`config.mk`:
```
export PLATFORM = ihp-sg13g2
export DESIGN_NAME = adr_multiport_regfile
export DESIGN_NICKNAME = d
export VERILOG_FILES = /design/src/rtl/adr_multiport_regfile_pkg.sv /design/src/rtl/adr_rf_clear_seq.sv /design/src/rtl/adr_multiport_regfile.sv
export SDC_FILE = /design/constraint.sdc
export NUM_CORES = 1
export LEC_CHECK = 0
export ABC_AREA = 1
export BUFFER_PORTS_ARGS = -buffer_cell sg13g2_buf_1
export CORE_AREA = 18 18 538 541
export DETAILED_ROUTE_END_ITERATION = 6
export DIE_AREA = 0 0 556 559
export PLACE_DENSITY = 0.72
export SYNTH_ARGS = -nofsm -noshare
export SYNTH_HDL_FRONTEND = slang
export SYNTH_SLANG_ARGS = --single-unit
```
`constraint.sdc`:
```
create_clock -name clk -period 2.42 [get_ports clk]
set_clock_uncertainty 0.2 [all_clocks]
set_input_delay 0.121 -clock clk [delete_from_list [all_inputs] [get_ports clk]]
set_output_delay 0.121 -clock clk [all_outputs]
set_load 0.03 [all_outputs]
```
`src/rtl/adr_multiport_regfile_pkg.sv`:
```
// Shared ADR definitions used by the integer register file and its clear sequencer.
package adr_multiport_regfile_pkg;

  localparam int ADR_XLEN          = 32;
  localparam int ADR_NUM_ARCH_REGS = 32;

  typedef enum logic {
    RF_CLEAR = 1'b0,
    RF_READY = 1'b1
  } rf_clr_state_e;

endpackage

```
`src/rtl/adr_rf_clear_seq.sv`:
```
// Post-reset clear sequencer: walks every entry once writing zero, then holds READY.
//   state    | meaning
//   RF_CLEAR | zeroing entry clr_cnt each edge; user writes ignored, reads return 0
//   RF_READY | array cleared, user ports live until the next reset
module adr_rf_clear_seq
  import adr_multiport_regfile_pkg::*;
#(
  parameter int DEPTH = ADR_NUM_ARCH_REGS
) (
  input  logic                     clk,
  input  logic                     reset,
  output logic                     clr_we,
  output logic [$clog2(DEPTH)-1:0] clr_addr,
  output logic                     ready_o
);

  localparam int AW = $clog2(DEPTH);

  rf_clr_state_e state, state_nxt;
  logic [AW-1:0] clr_cnt, clr_cnt_nxt;

  always_ff @(posedge clk or posedge reset) begin
    if (reset) begin
      state   <= RF_CLEAR;
      clr_cnt <= '0;
    end else begin
      state   <= state_nxt;
      clr_cnt <= clr_cnt_nxt;
    end
  end

  always_comb begin
    state_nxt   = state;
    clr_cnt_nxt = clr_cnt;
    if (state == RF_CLEAR) begin
      clr_cnt_nxt = clr_cnt + AW'(1);
      if (clr_cnt == AW'(DEPTH - 1)) state_nxt = RF_READY;
    end
  end

  // Outputs decode the state register only, so ready_o has no input-to-output path.
  always_comb begin
    clr_we   = (state == RF_CLEAR);
    clr_addr = clr_cnt;
    ready_o  = (state == RF_READY);
  end

endmodule

```
`src/rtl/adr_multiport_regfile.sv`:
```
// Multi-port integer register file: registered reads, prioritised writes, optional
// write-first bypass and hardwired-zero entry 0; storage is zeroed by a clear sequence.
module adr_multiport_regfile
  import adr_multiport_regfile_pkg::*;
#(
  parameter int XLEN     = ADR_XLEN,
  parameter int DEPTH    = ADR_NUM_ARCH_REGS,
  parameter int NUM_RD   = 2,
  parameter int NUM_WR   = 1,
  parameter bit ZERO_REG = 1'b1,
  parameter bit BYPASS   = 1'b1
) (
  input  logic                                  clk,
  input  logic                                  reset,
  input  logic [NUM_RD-1:0]                     rd_en_i,
  input  logic [NUM_RD-1:0][$clog2(DEPTH)-1:0]  rd_addr_i,
  output logic [NUM_RD-1:0][XLEN-1:0]           rd_data_o,
  input  logic [NUM_WR-1:0]                     wr_en_i,
  input  logic [NUM_WR-1:0][$clog2(DEPTH)-1:0]  wr_addr_i,
  input  logic [NUM_WR-1:0][XLEN-1:0]           wr_data_i,
  output logic                                  ready_o
);

  localparam int AW = $clog2(DEPTH);

  logic [XLEN-1:0]              mem [DEPTH];
  logic                         clr_we;
  logic [AW-1:0]                clr_addr;
  logic [NUM_RD-1:0][XLEN-1:0]  rd_next;

  // Addresses beyond DEPTH and the hardwired zero entry neither store nor return data.
  function automatic logic live_addr(input logic [AW-1:0] a);
    return (32'(a) < 32'(DEPTH)) && !(ZERO_REG && (a == '0));
  endfunction

  adr_rf_clear_seq #(
    .DEPTH (DEPTH)
  ) u_clear_seq (
    .clk      (clk),
    .reset    (reset),
    .clr_we   (clr_we),
    .clr_addr (clr_addr),
    .ready_o  (ready_o)
  );

  // Later loop iterations override earlier ones, so the highest write port wins.
  always_ff @(posedge clk) begin
    if (clr_we) begin
      mem[clr_addr] <= '0;
    end else begin
      for (int w = 0; w < NUM_WR; w++) begin
        if (wr_en_i[w] && live_addr(wr_addr_i[w])) mem[wr_addr_i[w]] <= wr_data_i[w];
      end
    end
  end

  always_comb begin
    rd_next = '0;
    for (int r = 0; r < NUM_RD; r++) begin
      if (ready_o && live_addr(rd_addr_i[r])) begin
        rd_next[r] = mem[rd_addr_i[r]];
        if (BYPASS) begin
          for (int w = 0; w < NUM_WR; w++) begin
            if (wr_en_i[w] && (wr_addr_i[w] == rd_addr_i[r])) rd_next[r] = wr_data_i[w];
          end
        end
      end
    end
  end

  always_ff @(posedge clk or posedge reset) begin
    if (reset) begin
      rd_data_o <= '0;
    end else begin
      for (int r = 0; r < NUM_RD; r++) begin
        if (rd_en_i[r]) rd_data_o[r] <= rd_next[r];
      end
    end
  end

endmodule

```
`ihp-sg13g2_excerpts/config.mk`:
```
# Some lines of ihp-sg13g2/config.mk
# A value set with ?= is a default, which the design's own settings replace.
export DONT_USE_CELLS += \
sg13g2_lgcp_1 \
sg13g2_sighold \
sg13g2_slgcp_1 \
sg13g2_dfrbp_2
export IO_PLACER_V ?= Metal2
export IO_PLACER_H ?= Metal3
export CORE_MARGIN ?= 17.5
export PLACE_DENSITY ?= 0.65
export MIN_ROUTING_LAYER    ?= Metal2
export MAX_ROUTING_LAYER    ?= Metal5
```
`ihp-sg13g2_excerpts/tech.lef`:
```
# Some lines of ihp-sg13g2/lef/sg13g2_tech.lef
LAYER Metal1
  TYPE ROUTING ;
  DIRECTION HORIZONTAL ;
  PITCH 0.42 ;
  WIDTH 0.16 ;
END Metal1
LAYER Metal2
  TYPE ROUTING ;
  DIRECTION VERTICAL ;
  PITCH 0.48 ;
  WIDTH 0.20 ;
END Metal2
LAYER Metal3
  TYPE ROUTING ;
  DIRECTION HORIZONTAL ;
  PITCH 0.42 ;
  WIDTH 0.20 ;
END Metal3
LAYER Metal4
  TYPE ROUTING ;
  DIRECTION VERTICAL ;
  PITCH 0.48 ;
  WIDTH 0.20 ;
END Metal4
LAYER Metal5
  TYPE ROUTING ;
  DIRECTION HORIZONTAL ;
  PITCH 0.42 ;
  WIDTH 0.20 ;
END Metal5
# Some lines of ihp-sg13g2/lef/sg13g2_stdcell.lef
SITE CoreSite
  CLASS CORE ;
  SIZE 0.48 BY 3.78 ;
END CoreSite
```
`ihp-sg13g2_excerpts/setRC.tcl`:
```
# Some lines of ihp-sg13g2/setRC.tcl
# kohm/um and pF/um, for estimates until the routed wires are extracted.
set_layer_rc -layer Metal2 -resistance 2.53519E-03 -capacitance 1.69121E-04
set_layer_rc -layer Metal3 -resistance 1.54329E-03 -capacitance 1.82832E-04
set_layer_rc -layer Metal4 -resistance 6.31424E-04 -capacitance 1.66454E-04
set_layer_rc -layer Metal5 -resistance 6.84051E-04 -capacitance 8.57431E-05
set_wire_rc -signal -resistance 2.07259E-03 -capacitance 1.73072E-04
set_wire_rc -clock -resistance 2.48603E-03 -capacitance 1.44812E-04
```
`ihp-sg13g2_excerpts/cells.lib`:
```
/* Excerpt of the cell library that the flow read, with its values unchanged. It holds, for a
   selection of cell families, the type with the most instances after synthesis (run 1). Some cells
   of the worst setup path after layout (run 1) are included. Some of that path's arcs have their
   delay table, in full. The other tables are samples, cut to their first index points. Everything
   else is left out. */
/* ihp-sg13g2/lib/sg13g2_stdcell_typ_1p20V_25C.lib */
library (sg13g2_stdcell_typ_1p20V_25C) {
  delay_model : table_lookup;
  capacitive_load_unit (1,pf);
  leakage_power_unit : "1pW";
  time_unit : "1ns";
  voltage_unit : "1V";
  nom_temperature : 25;
  nom_voltage : 1.2;
  operating_conditions (sg13g2_stdcell_typ_1p20V_25C) {
    process : 1;
    temperature : 25;
    voltage : 1.2;
  }
  lu_table_template (TIMING_DELAY_7x7ds1) {
    variable_1 : input_net_transition;
    variable_2 : total_output_net_capacitance;
  }
  power_lut_template (passive_POWER_7x1ds1) {
    variable_1 : input_transition_time;
  }
  cell (sg13g2_a21oi_1) {
    area : 9.072;
    pin (Y) {
      direction : "output";
      function : "!((A1*A2)+B1)";
      timing () {
        related_pin : "A1";
        timing_sense : negative_unate;
        timing_type : combinational;
        cell_rise (TIMING_DELAY_7x7ds1) {
          index_1 ("0.0186, 0.0966, 0.174, 0.3294, 0.6408, 1.263, 2.5074");
          index_2 ("0.001, 0.0234, 0.039, 0.0648, 0.108, 0.18, 0.3");
          values ( \
            "0.0469102, 0.178703, 0.268736, 0.417645, 0.666346, 1.08112, 1.77306", \
            "0.0726478, 0.211162, 0.301619, 0.450773, 0.700058, 1.11469, 1.80719", \
            "0.0867366, 0.238452, 0.33006, 0.479457, 0.728737, 1.14493, 1.8359", \
            "0.104241, 0.286579, 0.384197, 0.536899, 0.787412, 1.20277, 1.8944", \
            "0.123357, 0.362764, 0.476565, 0.644055, 0.90416, 1.32262, 2.015", \
            "0.142695, 0.469674, 0.613915, 0.814119, 1.10644, 1.5496, 2.25152", \
            "0.167298, 0.610371, 0.806202, 1.06678, 1.42268, 1.93598, 2.69387" \
          );
        }
      }
    }
    pin (A1) {
      direction : "input";
      capacitance : 0.00301392;
    }
    pin (A2) {
      direction : "input";
      capacitance : 0.00304949;
    }
    pin (B1) {
      direction : "input";
      capacitance : 0.00287829;
    }
  }
  cell (sg13g2_buf_2) {
    area : 9.072;
    cell_leakage_power : 181.545;
    pin (X) {
      direction : "output";
      function : "A";
    }
    pin (A) {
      direction : "input";
      capacitance : 0.00261926;
    }
  }
  cell (sg13g2_dfrbpq_1) {
    area : 48.9888;
    cell_leakage_power : 510.516;
    pin (Q) {
      direction : "output";
      function : "IQ";
    }
    pin (CLK) {
      direction : "input";
      capacitance : 0.00276968;
      internal_power () {
        rise_power (passive_POWER_7x1ds1) {
          index_1 ("0.0186, 0.0966");
          values ( \
            "0.0110468, 0.0106605" \
          );
        }
      }
    }
    pin (D) {
      direction : "input";
      capacitance : 0.00141962;
    }
    pin (RESET_B) {
      direction : "input";
      capacitance : 0.00508666;
    }
    ff (IQ,IQN) {
      clear : "RESET_B'";
      clocked_on : "CLK";
      next_state : "D";
    }
  }
  cell (sg13g2_inv_1) {
    area : 5.4432;
    cell_leakage_power : 63.0032;
    pin (Y) {
      direction : "output";
      function : "!(A)";
    }
    pin (A) {
      direction : "input";
      capacitance : 0.00286745;
    }
  }
  cell (sg13g2_nand2_1) {
    area : 7.2576;
    cell_leakage_power : 81.2456;
    pin (Y) {
      direction : "output";
      function : "!(A*B)";
    }
    pin (A) {
      direction : "input";
      capacitance : 0.00288593;
    }
    pin (B) {
      direction : "input";
      capacitance : 0.00297812;
    }
  }
  cell (sg13g2_nand4_1) {
    area : 10.8864;
    pin (Y) {
      direction : "output";
      function : "!(A*B*C*D)";
      timing () {
        related_pin : "D";
        timing_sense : negative_unate;
        timing_type : combinational;
        cell_fall (TIMING_DELAY_7x7ds1) {
          index_1 ("0.0186, 0.0966, 0.174, 0.3294, 0.6408, 1.263, 2.5074");
          index_2 ("0.001, 0.0234, 0.039, 0.0648, 0.108, 0.18, 0.3");
          values ( \
            "0.0829563, 0.26089, 0.383439, 0.585524, 0.924268, 1.4886, 2.429", \
            "0.108794, 0.289985, 0.412895, 0.615797, 0.954387, 1.51909, 2.45905", \
            "0.1265, 0.313436, 0.436884, 0.639755, 0.978807, 1.54337, 2.48389", \
            "0.15249, 0.354015, 0.480567, 0.684932, 1.02435, 1.58912, 2.53059", \
            "0.187634, 0.422377, 0.557601, 0.77073, 1.11463, 1.68012, 2.62139", \
            "0.228723, 0.531543, 0.685669, 0.918641, 1.28188, 1.86062, 2.80524", \
            "0.284925, 0.693449, 0.885356, 1.15815, 1.56272, 2.18255, 3.1595" \
          );
        }
      }
    }
    pin (A) {
      direction : "input";
      capacitance : 0.00287103;
    }
    pin (B) {
      direction : "input";
      capacitance : 0.00301034;
    }
    pin (C) {
      direction : "input";
      capacitance : 0.00302907;
    }
    pin (D) {
      direction : "input";
      capacitance : 0.00299934;
    }
  }
  cell (sg13g2_nor2_1) {
    area : 7.2576;
    cell_leakage_power : 82.9235;
    pin (Y) {
      direction : "output";
      function : "!(A+B)";
    }
    pin (A) {
      direction : "input";
      capacitance : 0.00304068;
    }
    pin (B) {
      direction : "input";
      capacitance : 0.00291906;
    }
  }
}
```
* The excerpt's cells in the synthesized netlist (run 1)
** Instances and area
- nand2_1 :: number 4318, total area 31338.3 um^2
- dfrbpq_1 :: number 1094, total area 53593.7 um^2
- inv_1 :: number 853, total area 4643.0 um^2
- buf_2 :: number 357, total area 3238.7 um^2
- nor2_1 :: number 271, total area 1966.8 um^2
- a21oi_1 :: number 191, total area 1732.8 um^2
- nand4_1 :: number 2, total area 21.8 um^2
- other types (23) :: number 3399, total area 37743.1 um^2
- all cells :: number 10485, total area 134278.2 um^2

* Worst setup path after layout (run 1), arc by arc
With extracted wires. A load is pins plus wire; the timer also models wire resistance, so a delay can differ from the table's value at that load.
** Start of the path
- Path type :: input to register
- Input arrival :: 0.1210 ns
** Arcs
- buf_2 :: pins A -> X, transitions rise -> rise, wire delay to the input 0.0002 ns, slew at the input 0.0003 ns, load capacitance 0.0603 pF, cell delay 0.1328 ns, output arrival 0.2540 ns
- inv_2 :: pins A -> Y, transitions rise -> fall, wire delay to the input 0.0063 ns, slew at the input 0.1299 ns, load capacitance 0.0388 pF, cell delay 0.1150 ns, output arrival 0.3753 ns
- buf_1 :: pins A -> X, transitions fall -> fall, wire delay to the input 0.0007 ns, slew at the input 0.0934 ns, load capacitance 0.0389 pF, cell delay 0.1750 ns, output arrival 0.5511 ns
- buf_1 :: pins A -> X, transitions fall -> fall, wire delay to the input 0.0007 ns, slew at the input 0.1256 ns, load capacitance 0.0456 pF, cell delay 0.1994 ns, output arrival 0.7512 ns
- a21oi_1 :: pins A1 -> Y, transitions fall -> rise, wire delay to the input 0.0009 ns, slew at the input 0.1461 ns, load capacitance 0.0059 pF, cell delay 0.1136 ns, output arrival 0.8657 ns
- nand4_1 :: pins D -> Y, transitions rise -> fall, wire delay to the input 0.0001 ns, slew at the input 0.0798 ns, load capacitance 0.0052 pF, cell delay 0.1373 ns, output arrival 1.0030 ns
- dlygate4sd3_1 :: pins A -> X, transitions fall -> fall, wire delay to the input 0.0000 ns, slew at the input 0.0997 ns, load capacitance 0.0067 pF, cell delay 0.4234 ns, output arrival 1.4264 ns
- nor2_1 :: pins B -> Y, transitions fall -> rise, wire delay to the input 0.0001 ns, slew at the input 0.0471 ns, load capacitance 0.0028 pF, cell delay 0.0548 ns, output arrival 1.4813 ns
- dlygate4sd3_1 :: pins A -> X, transitions rise -> rise, wire delay to the input 0.0000 ns, slew at the input 0.0464 ns, load capacitance 0.0085 pF, cell delay 0.3856 ns, output arrival 1.8669 ns
- buf_4 :: pins A -> X, transitions rise -> rise, wire delay to the input 0.0001 ns, slew at the input 0.0540 ns, load capacitance 0.0510 pF, cell delay 0.1296 ns, output arrival 1.9965 ns
- a21oi_1 :: pins A1 -> Y, transitions rise -> fall, wire delay to the input 0.0030 ns, slew at the input 0.0666 ns, load capacitance 0.0022 pF, cell delay 0.0629 ns, output arrival 2.0624 ns
- dlygate4sd3_1 :: pins A -> X, transitions fall -> fall, wire delay to the input 0.0000 ns, slew at the input 0.0500 ns, load capacitance 0.0038 pF, cell delay 0.3861 ns, output arrival 2.4485 ns
- nand2_1 :: pins B -> Y, transitions fall -> rise, wire delay to the input 0.0000 ns, slew at the input 0.0392 ns, load capacitance 0.0093 pF, cell delay 0.0585 ns, output arrival 2.5071 ns
- nand2_1 :: pins A -> Y, transitions rise -> fall, wire delay to the input 0.0002 ns, slew at the input 0.0524 ns, load capacitance 0.0029 pF, cell delay 0.0486 ns, output arrival 2.5558 ns
** At the end point
- Arrival :: 2.5558 ns
- Required time :: 2.5330 ns
- Setup slack :: -0.0228 ns

==> results of run 1 <==
==> logic make-up (layout without fill, tap and decap cells) <==
group / Yosys count / count (layout) / share of synthesized area [%]
xor+xnor: 8 / 8 / 0.0865
flops: 1094 / 1094 / 39.9
other cells: 1 / 1024 / 0.00540
simple gates: 7111 / 7111 / 42.1
buf+inv: 1819 / 2847 / 14.8
compound gates: 452 / 452 / 3.06
==> through the flow <==
stage | hold WS, ps | utilization, % | instance area [um^2] | setup slack, ps
after detailed placement | 78.1 | 52.4 | 142000 | -310
after global placement | 75.9 | 52.4 | 142000 | -288
after floorplan | 64.3 | - | 142000 | 670
after CTS | 22.7 | 55.9 | 152000 | 2.01
final | 84.3 | 56.0 | 152000 | -22.8
after global routing | 71.9 | 56.0 | 152000 | 8.15
==> path summary, 6_finish.rpt <==
| kind | endpoint | slack, ps | cells after the start |
|---|---|---|---|
| worst max-delay path | rd_data_o[47]$_DFFE_PP0P_ | -20 | 14 |
| worst min-delay path | mem[2][6]$_DFFE_PP_ | 80 | 2 |
| worst max register to register | mem[27][23]$_DFFE_PP_ | 200 | 13 |
| worst min register to register | mem[2][6]$_DFFE_PP_ | 80 | 2 |
| max in group asynchronous | rd_data_o[48]$_DFFE_PP0P_ | 1280 | 5 |
| min in group asynchronous | rd_data_o[2]$_DFFE_PP0P_ | 220 | 3 |
==> synthesized netlist by cell type (137+ instances only) <==
| cell type | instances | area (um^2) |
|---|---|---|
| buf_1 | 194 | 1410 |
| nand2_1 | 4318 | 31300 |
| buf_8 | 246 | 5800 |
| inv_1 | 853 | 4640 |
| nor2_1 | 271 | 1970 |
| nand2_2 | 137 | 1490 |
| nand3_1 | 2203 | 20000 |
| a21oi_1 | 191 | 1730 |
| buf_2 | 357 | 3240 |
| dfrbpq_1 | 1094 | 53600 |
| o21ai_1 | 258 | 2340 |
==> state kept, by name, summed over array words and instances (netlist names) <==
| name | cells |
|---|---|
| u_clear_seq.clr_addr | 5 |
| u_clear_seq.ready_o | 1 |
| mem | 1024 |
| rd_data_o | 64 |
==> placed cells by master, fill, tap and decap left out, drive strengths merged <==
cell type,count
nor2b,90
nand2b,55
o21ai,258
a21oi,192
nand3,2203
a22oi,2
and2,1
buf,1938
nor4,1
nor2,281
nand2,4455
tiehi,1024
dlygate4sd3,51
xnor2,5
nand4,2
xor2,3
nand3b,22
dfrbpq,1094
inv,858
nor3,1
==> critical path: stages <==
cell and delay [ps]:
buf_2 130, inv_2 110, buf_1 180, buf_1 200, a21oi_1 110, nand4_1 140, dlygate4sd3_1 420, nor2_1 50
dlygate4sd3_1 390, buf_4 130, a21oi_1 60, dlygate4sd3_1 390, nand2_1 60, nand2_1 50
==> timing repair <==
action                     CTS  global route
setup endpoints to repair    0            75
hold endpoints to repair   277             0
gates resized for setup      0            13
setup buffers                0             4
hold buffers                51             0
==> per-layer routing <==
layer   GRT usage [%]  part of all wire (%)  routed length (um)
Metal2           34.3                    44              164000
Metal3           25.5                    47              174000
Metal4           1.17                   8.7               32400
Metal5          0.208                  0.77                2870
==> final cells by class <==
cell class	count	area, um^2
inverters	857	4680
multi-input cells	7571	60800
clock buffers	195	8850
repair buffers	1794	16300
flip-flops and latches	1094	53600
clock inverters	1	7.26
fillers	15406	119000
tie cells	1024	7430
==> power breakdown <==
group | total, mW | switching (mW) | internal (mW)
combinational | 4.85 | 3.35 | 1.50
sequential | 25.9 | 0.329 | 25.6
clock | 17.8 | 6.03 | 11.7
==> reports/results.ini, run 1 <==
[status]
outcome=complete, but fails checks
violations=fanout limit, setup timing

[drt]
vias=75380
final_antenna_net_count=0
drc=0
wl_um=373000
wl_per_cell_um=29.8
first_iter_violations=6678
viasPerCell=6.01
firstDrtPassIters=6

[timing]
drv_fanout=1
setup_slack_ps=-22.8
tightest_slew_ps=795
timing.fmax_mhz=409
maxSlewViolCount=0
rsz0062_at_grt=false
slew_headroom_pct=68.3
final.period_utilization_pct=101
setup_tns_ps=-22.8
layout_min_cycle_time_ps=2440
finalHoldViolations=0
finalSetupViolCount=1

[logic_synthesis]
ys_warn_count=1
ys_seq_area_share_pct=39.9
synth_cells=10485
synth_area_um2=134000
avgSynthCellArea_um2=12.8
synth_cell_type_count=30
ys.flop_type=dfrbpq_1
ys_seq_elements=1094

[cts]
cts.clk_slew.worst_paths_ps=20
clk_latency_ps=440
htree_levels=5
ctsLongestPathBuffers=4
cts_root_buf=buf_16
cts_sinks=1094
numCtsBuffers=186
cts_tree=done

[grt]
overflow=0
grt_pass1_wl_um=545000
grt_pass1_vias=71285
grt_max_degree=17
antenna_found_initial=0
grt_usage_pct=15.1

[floorplan]
die_y_um=559
core-area_um2=271000
fp.dieW_um=556
ios=117
die_area_um2=311000
num_tap_cells=0
initial_core_util_pct=49.6
num_rows=138

[job]
max_cap_viol_count=0

[pwr]
peakVddDrop_uv=21300
power.static_leakage_nw=8190
power_mw=48.5
power_density_nw_per_um2=320

[hold_path]
hp-start=mem[2][6]$_DFFE_PP_
hold_class=flop to flop

[place]
dpl.hpwl_um=298000
dp.cells=12285
place_congestion=0.592
io_buffers=116

[worst_setup_path]
cp-start-kind=primary input
path_max_fanout=8
end_kind=flop
critPathKind=primary input to flop
startpoint=rd_addr_i[7]
crit_required_ps=2530
crit_arrival_ps=2560
r2r_start=u_clear_seq.ready_o$_DFF_PP0_

[finish]
area_delta_synth_final_pct=12.9
finalNetCount=12580
layout-drive-gt1-share_pct=6.67
instances_no_fill=12536
antenna_cells=0

Power figures use the tool's default switching activity.
==> run 2: changes to the inputs <==
--- a/config.mk
+++ b/config.mk
@@ -11,6 +11,8 @@
 export DETAILED_ROUTE_END_ITERATION = 6
 export DIE_AREA = 0 0 556 559
 export PLACE_DENSITY = 0.72
+export SETUP_SLACK_MARGIN = 0.02
 export SYNTH_ARGS = -nofsm -noshare
 export SYNTH_HDL_FRONTEND = slang
+export SYNTH_HIERARCHICAL = 1
 export SYNTH_SLANG_ARGS = --single-unit
==> run 2 against run 1 <==
  * Highest routed layer unchanged
  * Utilization is 0.46 points lower
  * First-iteration DRC count rose by 9.0%
  * Routed wire length is 4.9% higher
  * Final area down 0.82%
  * Clock-buffer cell count is the same
  * Cell count decreased by 0.91%
  * Sequential share of layout area grew 0.29 points
  * Hold slack worse by 2.1 ps
  * Register-to-register slack got worse by 80 ps
  * The flow finishes with violations (fanout limit)
  * Die area is the same
  * Global-route usage up 0.73 points
  * Maximum frequency is 6.1% higher
==> reports/results.ini, run 2 <==
[status]
outcome=complete, but fails checks
violations=fanout limit

[cts]
numCtsBuffers=186
ctsLongestPathBuffers=4
htree_levels=5
cts.clk_slew.worst_paths_ps=20
clk_latency_ps=440
cts_tree=done
cts_sinks=1094
cts_root_buf=buf_16

[pwr]
power.static_leakage_nw=8220
switchingPower_mw=9.66
peakVddDrop_uv=41800
power_mw=48.4
switching_share_pct=20.0
p_seq_share_pct=53.6
clkPwrFrac_pct=36.8
power_density_nw_per_um2=322
power_frac_comb_pct=9.7
p_int_mw=38.7

[grt]
antenna_found_initial=5
grt_pass1_vias=71407
grt_usage_pct=15.8
overflow=0
grt_pass1_wl_um=565000
grt_max_degree=17

[logic_synthesis]
synth_cells=10465
synth_area_um2=135000
ys_top_cells_by_count=nand2_1 (4,373), nand3_1 (2,209), dfrbpq_1 (1,094), inv_1 (831), buf_2 (353)
ys_warn_count=4
synth_top_area_share_pct=39.8
synth_cell_type_count=29
yosysMostFrequentCell=nand2_1
ys_seq_elements=1094
synth_area_leaders=dfrbpq_1 (40%), nand2_1 (24%), nand3_1 (15%)
synth_simple_gate_area_share_pct=41.9
avgSynthCellArea_um2=12.9
synthXorXnorAreaFrac_pct=0.108
synth_compound_area_share_pct=3.01
yosysTopAreaCell=dfrbpq_1
ys_seq_area_share_pct=39.8
ys.flop_type=dfrbpq_1
synthMuxAreaShare_pct=0
synth_comb_area_leader=simple AND/OR/NAND/NOR gates

[drt]
firstDrtPassIters=5
viasPerCell=6.21
vias=77159
first_iter_violations=7282
drc=0
final_antenna_net_count=0
wl_per_cell_um=31.5
wl_um=392000

[timing]
finalSetupViolCount=0
layout_min_cycle_time_ps=2300
tightest_slew_ps=752
drv_fanout=3
slew_headroom_pct=70.0
setup_slack_ps=117
maxSlewViolCount=0
timing.fmax_mhz=434
final.period_utilization_pct=95.1
finalHoldViolations=0
rsz0062_at_grt=false

[place]
post-place-ws_ps=-230
dpl.hpwl_um=304000
placedInstanceArea_um2=141000
dp.cells=12170
io_buffers=116
place_congestion=0.549

[worst_setup_path]
path_buf_inv=6
path_common_cell=buf_2
r2r_slack_ps=120
cp-start-kind=flop
critical-path-max-stage-delay_ps=300
cp_num_cells=11
cpMaxStageDelayCell=nor2_1
crit_required_ps=2540
r2r_cells=11
end_kind=flop
critPathKind=flop to flop
crit_arrival_ps=2420
crit_chain=inv_4 > nor2_2 > nand2_2 > buf_2 > buf_2 > buf_1 > nor2_1 > buf_2 > buf_1 > nand3_1 > nand2_1
critPathTopFamily=buffers and inverters
path_max_fanout=8

[finish]
final_util_pct=55.5
instances_no_fill=12422
layout-drive-gt1-share_pct=5.92
design_area_um2=150000
fillers=15521
finalNetCount=12452
regMostFlops=mem
largest_reg_flops=1024
multi_input_area_um2=60600
final_common_cell=nand2_1
regArea_um2=53600
area_delta_synth_final_pct=11.7
layout_common_cells=nand2_1 (4,373), nand3_1 (2,209), buf_1 (1,208)

[floorplan]
die_area_um2=311000
core-area_um2=271000
initial_core_util_pct=49.7
num_rows=138
ios=117
die_y_um=559
num_tap_cells=0
fp.dieW_um=556

[hold_path]
holdPathStages=2
hold_class=flop to flop

[job]
max_cap_viol_count=0

[run 2: layout make-up]
class                      count  share of cell area (%)
multi-input combinational   7572                    40.3
sequential                  1094                    35.6
timing repair buffer        1685                    10.1
clock buffer                 195                    5.88
tie                         1024                    4.94
inverter                     837                    3.04
antenna                       14                  0.0507
clock inverter                 1                 0.00483
[run 2: final timing paths]
check,from,to
worst max register to register,u_clear_seq/ready_o$_DFF_PP0_,mem[20][4]$_DFFE_PP_
worst min register to register,mem[12][4]$_DFFE_PP_,mem[12][4]$_DFFE_PP_
min in group asynchronous,reset,u_clear_seq/clr_addr[2]$_DFFE_PP0N_
max in group asynchronous,reset,rd_data_o[21]$_DFFE_PP0P_
worst max-delay path,u_clear_seq/ready_o$_DFF_PP0_,mem[20][4]$_DFFE_PP_
worst min-delay path,mem[12][4]$_DFFE_PP_,mem[12][4]$_DFFE_PP_
[run 2: tightest hold or removal path, cell delays in order (launching register included)]
cell and delay (ps):
dfrbpq_1 170, nand2_1 40, nand2_1 40
[run 2: through the flow]
| stage | hold slack [ps] | setup TNS, ps |
|---|---|---|
| after CTS | 6.95 | 0 |
| after floorplan | 64.3 | 0 |
| after global routing | 44.5 | 0 |
| final | 82.2 | 0 |
| after detailed placement | 77.8 | -15850 |
| after global placement | 74.9 | -9580 |
[run 2: power by group through the flow]
stage               registers (mW)  clock network, mW  logic, mW
floorplan                     26.1                  0       3.12
CTS                           25.9               17.7       4.53
finish                        25.9               17.8       4.68
global placement              26.1                  0       4.37
detailed placement            26.1                  0       4.47
global route                  26.0               18.4       5.10
[run 2: what timing repair did]
item,CTS,global route
setup buffers,0,8
resized for setup,0,2
setup endpoints to repair,0,50
hold endpoints to repair,407,0
hold buffers,34,0
[run 2: kinds of logic (layout without fill, tap and decap cells)]
kind of cell | Yosys count | after routing
and+or+nand+nor | 7117 | 7117
buffers and inverters | 1798 | 2718
DFF | 1094 | 1094
AOI/OAI and AO/OA | 445 | 445
xor gates and xnor gates | 10 | 10
other | 1 | 1038
[run 2: routing by layer]
metal / up-vias / routed length (um) / GRT usage (%)
Metal3: 5274 / 173000 / 25.2
Metal1: 36536 / - / -
Metal2: 35189 / 170000 / 36.7
Metal4: 160 / 46500 / 2.36
Metal5: - / 2430 / 0.179
==> run 3: changes to the inputs <==
--- a/config.mk
+++ b/config.mk
@@ -7,11 +7,12 @@
 export LEC_CHECK = 0
 export ABC_AREA = 1
 export BUFFER_PORTS_ARGS = -buffer_cell sg13g2_buf_1
+export CAP_MARGIN = 20
 export CORE_AREA = 18 18 538 541
 export DETAILED_ROUTE_END_ITERATION = 6
 export DIE_AREA = 0 0 556 559
 export PLACE_DENSITY = 0.72
-export SETUP_SLACK_MARGIN = 0.02
+export SETUP_SLACK_MARGIN = 0.15
 export SYNTH_ARGS = -nofsm -noshare
 export SYNTH_HDL_FRONTEND = slang
 export SYNTH_HIERARCHICAL = 1
==> constraint.sdc (replaced) <==
create_clock -name clk -period 2.42 [get_ports clk]
set_clock_uncertainty 0.2 [all_clocks]
set_input_delay 0.242 -clock clk [delete_from_list [all_inputs] [get_ports clk]]
set_output_delay 0.242 -clock clk [all_outputs]
set_load 0.03 [all_outputs]
==> run 3 against run 2 <==
  * Utilization grew 0.40 points
  * Maximum frequency up 3.0%
  * Die area stayed put
  * Hold slack better by 0.54 ps
  * Clock power is essentially flat
  * First-iteration DRC count grew 1.4%
  * Cell count increased by 0.36%
  * Non-clock buffer count rose by 58
  * Via count up 0.27%
  * Worst setup slack gained 68 ps
  * Highest routed layer unchanged
  * Clock-buffer cell count stayed put
  * Combinational power up 2%
  * The flow still finishes with violations (fanout limit)
==> reports/results.ini, run 3 (same netlist as run 2, synthesis figures left out) <==
[status]
outcome=complete, but fails checks
violations=fanout limit

[pwr]
p_int_mw=38.8
power_density_nw_per_um2=321
switching_share_pct=20.1
p_seq_share_pct=53.4
power.static_leakage_nw=8200
peakVddDrop_uv=34600
switchingPower_mw=9.77
clkPwrFrac_pct=36.8
power_frac_comb_pct=9.8

[cts]
ctsLongestPathBuffers=4
cts_tree=done
cts.clk_slew.worst_paths_ps=20
cts_sinks=1094
cts_root_buf=buf_16
numCtsBuffers=186
clk_latency_ps=450
htree_levels=5

[timing]
maxSlewViolCount=0
drv_fanout=1
tightest_slew_ps=472
final.period_utilization_pct=92.3
timing.fmax_mhz=448
slew_headroom_pct=81.2
layout_min_cycle_time_ps=2230
rsz0062_at_grt=false
finalSetupViolCount=0
setup_slack_ps=186
finalHoldViolations=0
setup_tns_ps=0

[floorplan]
die_y_um=559
num_tap_cells=0
ios=117
fp.dieW_um=556
initial_core_util_pct=49.7
num_rows=138
die_area_um2=311000
core-area_um2=271000

[finish]
regArea_um2=53600
regMostFlops=mem
final_common_cell=nand2_1
design_area_um2=152000
finalNetCount=12510
multi_input_area_um2=60600
layout_common_cells=nand2_1 (4,373), nand3_1 (2,209), buf_1 (1,185)
largest_reg_flops=1024
layout-drive-gt1-share_pct=6.57
fillers=15407
area_delta_synth_final_pct=12.5

[drt]
final_antenna_net_count=0
first_iter_violations=7386
wl_per_cell_um=31.8
vias=77368
viasPerCell=6.21
firstDrtPassIters=5
wl_um=396000
drc=0
route.metal3.wl_um=173000
highest_layer=Metal5
metal4_length_um=47700
metal2Wirelength_um=173000

[grt]
antenna_found_initial=6
grt_pass1_vias=71419
grt_usage_pct=15.9
grt_pass1_wl_um=567000
overflow=0
grt_max_degree=17

[place]
place_congestion=0.563
dpl.hpwl_um=306000
io_buffers=116
placedInstanceArea_um2=142000
post-place-ws_ps=-259

[worst_setup_path]
crit_required_ps=2540
path_max_fanout=8
r2r_slack_ps=270
cp-start-kind=primary input
end_kind=flop
crit_arrival_ps=2350
critPathKind=primary input to flop

[job]
max_cap_viol_count=0

[hold_path]
hold_class=flop to flop

==> run 3: changes by cell type in the layout (fill, tap and decap cells not counted), sizes merged <==
cell / previous run / this run
antennanp: 14 / 1
buf: 1846 / 1907
dlygate4sd3: 34 / 31
==> run 3: critical path, cell delays in order <==
cell and delay (ps):
buf_1 180, nor3_2 160, nand3_1 190, nand2_2 160, buf_1 160, nand2_1 80, nand2_2 60, nand2_2 80
nor2_2 190, nand2_2 400, buf_2 280, nand2_1 80, nand2_1 60
==> run 3: final cells by class <==
type,count,share of cell area (%)
multi-input combinational,7572,40.0
clock buffer,195,5.84
tie,1024,4.91
inverter,837,3.02
clock inverter,1,0.00479
sequential,1094,35.4
timing repair buffer,1743,10.8
antenna,1,0.00359
==> run 3: power groups by stage <==
stage | combinational (mW) | clock [mW] | sequential, mW
after global placement | 4.45 | 0 | 26.1
after detailed placement | 4.55 | 0 | 26.1
after floorplan | 3.12 | 0 | 26.1
after CTS | 4.61 | 17.7 | 25.9
final | 4.78 | 17.9 | 25.9
after global routing | 5.19 | 18.4 | 26.0
==> run 3: final timing paths <==
check / end / start / depth (start not counted)
min: mem[14][6]$_DFFE_PP_ / mem[14][6]$_DFFE_PP_ / 2
max in group asynchronous: rd_data_o[0]$_DFFE_PP0P_ / reset / 5
min in group asynchronous: rd_data_o[57]$_DFFE_PP0P_ / reset / 3
max: mem[21][18]$_DFFE_PP_ / wr_addr_i[4] / 13
min reg2reg: mem[14][6]$_DFFE_PP_ / mem[14][6]$_DFFE_PP_ / 2
max reg2reg: mem[26][0]$_DFFE_PP_ / u_clear_seq/ready_o$_DFF_PP0_ / 12
==> run 3: per-stage QoR <==
| step | hold slack (ps) | power (mW) | instances | util [%] |
|---|---|---|---|---|
| 6_report | 82.7 | 48.6 | 12467 | 55.9 |
| 5_1_grt | 24.7 | 49.6 | 12467 | 55.9 |
| 4_1_cts | 1.74 | 48.3 | 12433 | 55.7 |
| 3_5_place_dp | 78.3 | 30.7 | 12205 | 52.3 |
| 3_3_place_gp | 75.6 | 30.5 | 12204 | 52.3 |
| 2_1_floorplan | 64.3 | 29.2 | 11488 | - |
==> run 3: what timing repair did <==
action / CTS / global route
endpoints found under the setup margin: 1 / 197
hold endpoints to repair: 147 / 3
hold buffers: 28 / 3
resized for setup: 0 / 10
setup buffers: 4 / 30
pin swaps: 0 / 6
==> run 3: layer usage <==
layer | track usage [%] | vias to the layer above
Metal1 | - | 36626
Metal2 | 36.7 | 35235
Metal3 | 25.3 | 5255
Metal4 | 2.82 | 252
Metal5 | 0.122 | -
